[src/rtl/mem_instrucoes_carga.sv]
// mem_instrucoes_carga
// Instruction memory with an in-system program loader. A big-endian byte
// stream assembles 32-bit words that are written at an auto-incrementing
// pointer while in LOAD; in RUN the fetch port returns decoded instruction
// fields one cycle after an accepted request.
module mem_instrucoes_carga #(
  parameter int DEPTH      = 128,
  parameter int ADDR_W     = 7,
  parameter bit IMM_SIGNED = 1'b1
) (
  input  logic              clock,
  input  logic              resetn,
  input  logic              load_start,
  input  logic              load_byte_valid,
  input  logic [7:0]        load_byte,
  input  logic              load_done,
  output logic              loading,
  output logic [ADDR_W:0]   load_count,
  output logic              load_overflow,
  input  logic              fetch_req,
  input  logic [31:0]       pc,
  output logic              instr_valid,
  output logic              addr_fault,
  output logic [5:0]        opcode,
  output logic [4:0]        rd,
  output logic [4:0]        rs,
  output logic [4:0]        rt,
  output logic [15:0]       imediato,
  output logic [25:0]       jump
);

  typedef enum logic [1:0] {
    S_IDLE = 2'd0,
    S_LOAD = 2'd1,
    S_RUN  = 2'd2
  } state_t;

  // The write pointer saturates at DEPTH; words arriving beyond that are dropped.
  localparam logic [ADDR_W:0] CountMax = (ADDR_W + 1)'(DEPTH);

  state_t            r_state;
  state_t            w_next_state;

  logic [23:0]       r_asm;
  logic [1:0]        r_byte_cnt;
  logic [ADDR_W:0]   r_load_count;
  logic              r_load_overflow;

  logic [31:0]       r_mem [DEPTH];

  logic              r_instr_valid;
  logic              r_addr_fault;
  logic [31:0]       r_instr;

  logic              w_in_load;
  logic              w_byte_accept;
  logic              w_word_complete;
  logic              w_mem_full;
  logic              w_word_write;
  logic [31:0]       w_word;
  logic              w_fetch_accept;
  logic              w_pc_in_range;

  // Loader handshake decode: bytes count only in LOAD and never alongside a restart.
  assign w_in_load       = (r_state == S_LOAD);
  assign w_byte_accept   = w_in_load && !load_start && load_byte_valid;
  assign w_word_complete = w_byte_accept && (r_byte_cnt == 2'd3);
  assign w_mem_full      = (r_load_count == CountMax);
  assign w_word_write    = w_word_complete && !w_mem_full;
  assign w_word          = {r_asm, load_byte};

  // Fetch decode: a restart in the same cycle suppresses the result so LOAD starts clean.
  assign w_fetch_accept  = (r_state == S_RUN) && fetch_req && !load_start;
  assign w_pc_in_range   = (pc < 32'(DEPTH));

  // State register.
  always_ff @(posedge clock or negedge resetn) begin
    if (!resetn) begin
      r_state <= S_IDLE;
    end else begin
      r_state <= w_next_state;
    end
  end

  // Next-state logic; load_start always wins over load_done.
  always_comb begin
    w_next_state = r_state;
    case (r_state)
      S_IDLE: begin
        if (load_start) w_next_state = S_LOAD;
      end
      S_LOAD: begin
        if (load_start)     w_next_state = S_LOAD;
        else if (load_done) w_next_state = S_RUN;
      end
      S_RUN: begin
        if (load_start) w_next_state = S_LOAD;
      end
      default: w_next_state = S_IDLE;
    endcase
  end

  // Byte assembly, write pointer and sticky overflow flag.
  always_ff @(posedge clock or negedge resetn) begin
    if (!resetn) begin
      r_asm           <= '0;
      r_byte_cnt      <= '0;
      r_load_count    <= '0;
      r_load_overflow <= 1'b0;
    end else if (load_start) begin
      r_asm           <= '0;
      r_byte_cnt      <= '0;
      r_load_count    <= '0;
      r_load_overflow <= 1'b0;
    end else if (w_in_load) begin
      if (w_byte_accept) begin
        if (w_word_complete) begin
          r_byte_cnt <= '0;
          if (w_mem_full) begin
            r_load_overflow <= 1'b1;
          end else begin
            r_load_count <= r_load_count + 1'b1;
          end
        end else begin
          r_asm      <= {r_asm[15:0], load_byte};
          r_byte_cnt <= r_byte_cnt + 1'b1;
        end
      end
      if (load_done) begin
        r_byte_cnt <= '0;
      end
    end
  end

  // Program storage; intentionally not reset so it maps onto plain RAM.
  always_ff @(posedge clock) begin
    if (w_word_write) begin
      r_mem[r_load_count[ADDR_W-1:0]] <= w_word;
    end
  end

  // Registered fetch port; out-of-range addresses return a NOP with addr_fault.
  always_ff @(posedge clock or negedge resetn) begin
    if (!resetn) begin
      r_instr_valid <= 1'b0;
      r_addr_fault  <= 1'b0;
      r_instr       <= '0;
    end else if (w_fetch_accept) begin
      r_instr_valid <= 1'b1;
      r_addr_fault  <= !w_pc_in_range;
      r_instr       <= w_pc_in_range ? r_mem[pc[ADDR_W-1:0]] : 32'h0;
    end else begin
      r_instr_valid <= 1'b0;
      r_addr_fault  <= 1'b0;
    end
  end

  assign loading       = w_in_load;
  assign load_count    = r_load_count;
  assign load_overflow = r_load_overflow;
  assign instr_valid   = r_instr_valid;
  assign addr_fault    = r_addr_fault;

  // Field slicing; rd/rs/rt/jump deliberately overlap.
  assign opcode   = r_instr[31:26];
  assign rd       = r_instr[25:21];
  assign rs       = r_instr[20:16];
  assign rt       = r_instr[15:11];
  assign jump     = r_instr[25:0];
  assign imediato = IMM_SIGNED ? {{5{r_instr[10]}}, r_instr[10:0]}
                               : {5'b00000, r_instr[10:0]};

endmodule

[config.mk]
export PLATFORM = ihp-sg13g2
export DESIGN_NAME = mem_instrucoes_carga
export DESIGN_NICKNAME = d
export VERILOG_FILES = /design/src/rtl/mem_instrucoes_carga.sv
export SDC_FILE = /design/constraint.sdc
export NUM_CORES = 2
export LEC_CHECK = 0
export BUFFER_PORTS_ARGS = -buffer_cell sg13g2_buf_2
export CAP_MARGIN = 10
export CORE_MARGIN = 24
export CORE_UTILIZATION = 30
export DETAILED_ROUTE_END_ITERATION = 16
export GPL_ROUTABILITY_DRIVEN = 0
export PLACE_DENSITY = 0.52
export SLEW_MARGIN = 20
export SYNTH_ARGS = -nofsm -noshare
export SYNTH_HDL_FRONTEND = slang
export SYNTH_SLANG_ARGS = --single-unit
[constraint.sdc]
create_clock -name clock -period 1.66 [get_ports clock]
set_input_delay 0.415 -clock clock [delete_from_list [all_inputs] [get_ports clock]]
set_output_delay 0.415 -clock clock [all_outputs]
set_load 0.01 [all_outputs]
==> results.json <==
{
  "rsz0062_at_grt": "true",
  "clock-root-buffer": "sg13g2_buf_16",
  "die-area_um2": 1294000,
  "num_vias": 123000,
  "number_of_max_fanout_violations_in_the_final_report": 6,
  "cts-buffers-inserted": 720,
  "die_h_mm": 1.138,
  "power.ir.vdd_worst_mv": 24.45,
  "grt_start_max_net_pins": 17,
  "timing.critical_path.arrival_ns": 2.90,
  "placed_instances": 18850,
  "yosys-mux-area-fraction_pct": 31.86,
  "drt-wirelength-per-cell_um": 50.31,
  "grtUsageTotal_pct": 9.681,
  "synth.ff_latch_count": 4167,
  "synthesis.instances": 12700,
  "firstDrtPassIters": 7,
  "fmax_ghz": 0.4090,
  "setup_viol_count_final": 4013,
  "die_w_mm": 1.138,
  "clock_latency_at_the_later_pin_of_the_worst_skew_pair_ns": 0.61,
  "syn_to_layout_area_delta_pct": 29.56,
  "yosysWarnings": 1,
  "design.portCount": 121,
  "routed-wl-metal4_mm": 30.86,
  "nets": 19890,
  "routed_wl_mm": 999.9,
  "synth.avg_cell_area_um2": 28.03,
  "drv.max_cap_violation_count": 0,
  "timing.final.crit_period_ns": 2.445,
  "drive_above_1_share_pct": 17.04,
  "design.core.area_um2": 1182000,
  "path_clk_slew_ns": 0.02,
  "r2r_slack_ns": -0.55,
  "vias_per_cell": 6.190,
  "worst_min_delay_path_category": "reg2reg",
  "dp_hpwl_mm": 783.8,
  "accumulated_negative_setup_slack_ns": -434.61,
  "fin_ws_ns": -0.7849,
  "wirelength_metal2_mm": 496.9,
  "floorplan.tapcells": 0,
  "report.final.hold_viol_count": 0,
  "drt_iter0_drc": 7253,
  "timing.critical_path.from_type": "input pin",
  "violations": "fanout limit, setup timing",
  "row_count": 287,
  "cts.htree.levels": 7,
  "worst_ep_required_time_ns": 2.11,
  "synth.yosys.seq_area_share_pct": 57.33,
  "synth-compound-area-share_pct": 2.150,
  "power_density_nw_per_um2": 527.1,
  "cts_buffer_depth": 5,
  "antenna_violating_nets_post_route": 0,
  "slew-limit-headroom_pct": 69.54,
  "power.leakage_nw": 48830,
  "antenna_found_initial": 60,
  "synth.cell_area_um2": 356100,
  "worstPathMaxFanout": 8,
  "worstSetupEndpointType": "flop",
  "gr-total-overflow": 0,
  "main_combinational_cell_family_by_area_after_synthesis": "multiplexers",
  "status": "finished, violations left",
  "tritoncts": "done",
  "post-route-drc-count": 0,
  "port_buffers": 120,
  "worst_max_slew_pin_slew_ns": 0.7637,
  "finalCritPeriodShare_pct": 147.3,
  "stdcell_count": 19870,
  "number_of_global_route_vias_before_repair": 131700,
  "grt_pass1_wl_mm": 1334,
  "netlist_cell_types": 39,
  "cts_num_sinks": 4167,
  "synth_simple_gate_area_share_pct": 2.538,
  "clock_skews_ns": 0.04192,
  "worstSetupPathType": "in2reg",
  "synthXorXnorAreaFrac_pct": 0.02853,
  "finalMaxSlewViolations": 0,
  "metal3RoutedLength_mm": 471.1,
  "start_util_pct": 30.14
}
layout make-up:
type	count	area, µm²
inverter	27	163.3
tie	4096	29730
clock inverter	2	16.33
multi-input combinational	6982	130800
clock buffer	734	33250
sequential	4167	204200
fill	68710	720200
antenna	16	87.09
timing repair buffer	3849	63170
critical path, stage by stage:
cell and delay (ns):
sg13g2_buf_2 0.15, sg13g2_buf_8 0.14, sg13g2_inv_1 0.08, sg13g2_buf_1 0.17
sg13g2_buf_4 0.22, sg13g2_nand2_1 0.33, sg13g2_a221oi_1 0.20, sg13g2_buf_2 0.15
sg13g2_a221oi_1 0.09, sg13g2_nand2b_1 0.17, sg13g2_nand4_1 0.65, sg13g2_nand2b_1 0.12
per-layer routing:
metal	part of all wire, %	GRT usage (%)	vias up
Metal1	-	-	61390
Metal4	3.1	0.3707	77
Metal3	47	16.73	2344
Metal2	50	22.05	59210
Metal5	0.11	0.01802	-
power breakdown:
group          switching (mW)  internal (mW)
sequential             0.0148            136
clock                    33.2           64.3
combinational            5.23           4.33
path summary, 6_finish.rpt:
check,start,to,cells after the start
worst max-delay path,pc[4],r_instr[27],12
worst min-delay path,r_mem[106][30],r_mem[106][30],1
worst max register to register,r_state[0],r_instr[27],13
worst min register to register,r_mem[106][30],r_mem[106][30],1
max in group asynchronous,resetn,r_instr[23],4
min in group asynchronous,resetn,r_instr[4],3
cell usage after synthesis:
library cell     instances  area share [%]
sg13g2_a21oi_1         138            0.35
sg13g2_buf_16           48            0.61
sg13g2_nand4_1          33            0.10
sg13g2_inv_8             1          0.0051
sg13g2_mux2_1         4261              22
sg13g2_nand2b_2          1          0.0041
sg13g2_inv_1            25           0.038
sg13g2_nor2_1          136            0.28
sg13g2_buf_2           181            0.46
sg13g2_buf_8           350             2.3
sg13g2_dfrbpq_1       4167              57
sg13g2_nor2b_1          49            0.12
sg13g2_nand2b_1        197            0.50
sg13g2_o21ai_1         223            0.57
sg13g2_buf_4           354             1.4
sg13g2_nor3_2            4           0.018
sg13g2_nand3_1         103            0.26
sg13g2_nand2_1         289            0.59
sg13g2_or3_1             4           0.014
sg13g2_a21o_1           15           0.053
sg13g2_xor2_1            3           0.012
sg13g2_or4_1             4           0.016
sg13g2_xnor2_1           4           0.016
sg13g2_tiehi             1          0.0020
sg13g2_and4_1            8           0.033
sg13g2_nor2_2            7           0.021
sg13g2_a221oi_1         96            0.39
sg13g2_and3_1            8           0.029
sg13g2_nor3_1           43            0.11
sg13g2_inv_2             1          0.0020
sg13g2_and2_1           38           0.097
sg13g2_nand2_2          41            0.13
sg13g2_mux4_1          949              10
sg13g2_or2_1            17           0.043
sg13g2_nand3b_1          7           0.025
sg13g2_a22oi_1         258            0.79
sg13g2_buf_1           594             1.2
sg13g2_nor4_2            2           0.012
sg13g2_nor4_1           44            0.13
cell usage in the layout (no fill, tap or decap), drive strengths merged:
master       synthesis  final
a22oi              258    258
buf               1527   4570
nand4               33     33
a221oi              96     96
nor4                46     46
o21ai              223    223
nor3                47     47
and4                 8      8
nand2              330    330
or2                 17     17
nand3              103    103
inv                 27     29
or3                  4      4
dlygate4sd3          0     13
nand2b             198    198
xor2                 3      3
xnor2                4      4
or4                  4      4
and3                 8      8
nor2b               49     49
nand3b               7      7
a21oi              138    138
mux4               949    949
mux2              4261   4261
and2                38     38
nor2               143    143
antennanp            0     16
a21o                15     15
dfrbpq            4167   4167
tiehi                1   4096
cells by family after synthesis:
family,after synthesis
other,1
DFF,4167
AOI/OAI and AO/OA,730
xor gates and xnor gates,7
and+or+nand+nor,1035
muxes,5210
buffers and inverters,1554
metrics by stage:
step	power, mW	utilization [%]	worst slack (ns)	area (µm²)	hold slack [ns]
6_report	243.2	39.05	-0.7849	461400	0.3129
5_1_grt	247.8	39.04	-0.7356	461300	-0.002630
4_1_cts	243.2	38.95	-0.5547	460200	0.006135
3_5_place_dp	146.5	35.21	-1.789	416100	0.3027
3_3_place_gp	146.5	35.21	-1.900	416000	0.3067
2_1_floorplan	142.5	-	-0.01483	386300	0.2580
registers in the layout, summed over array words and instances (netlist names):
signal         count
instr_valid        1
r_mem           4096
r_instr           32
r_asm             24
load_count         8
load_overflow      1
r_state            2
r_byte_cnt         2
addr_fault         1
what timing repair did:
item                                     CTS  global route
endpoints found under the setup margin  4180          4210
hold buffers                              10             3
pin swaps                                 80            40
setup buffers                            235            68
resized for setup                        753            96
endpoints found under the hold margin     61             4
No activity file was read; power rests on OpenSTA's default activity.
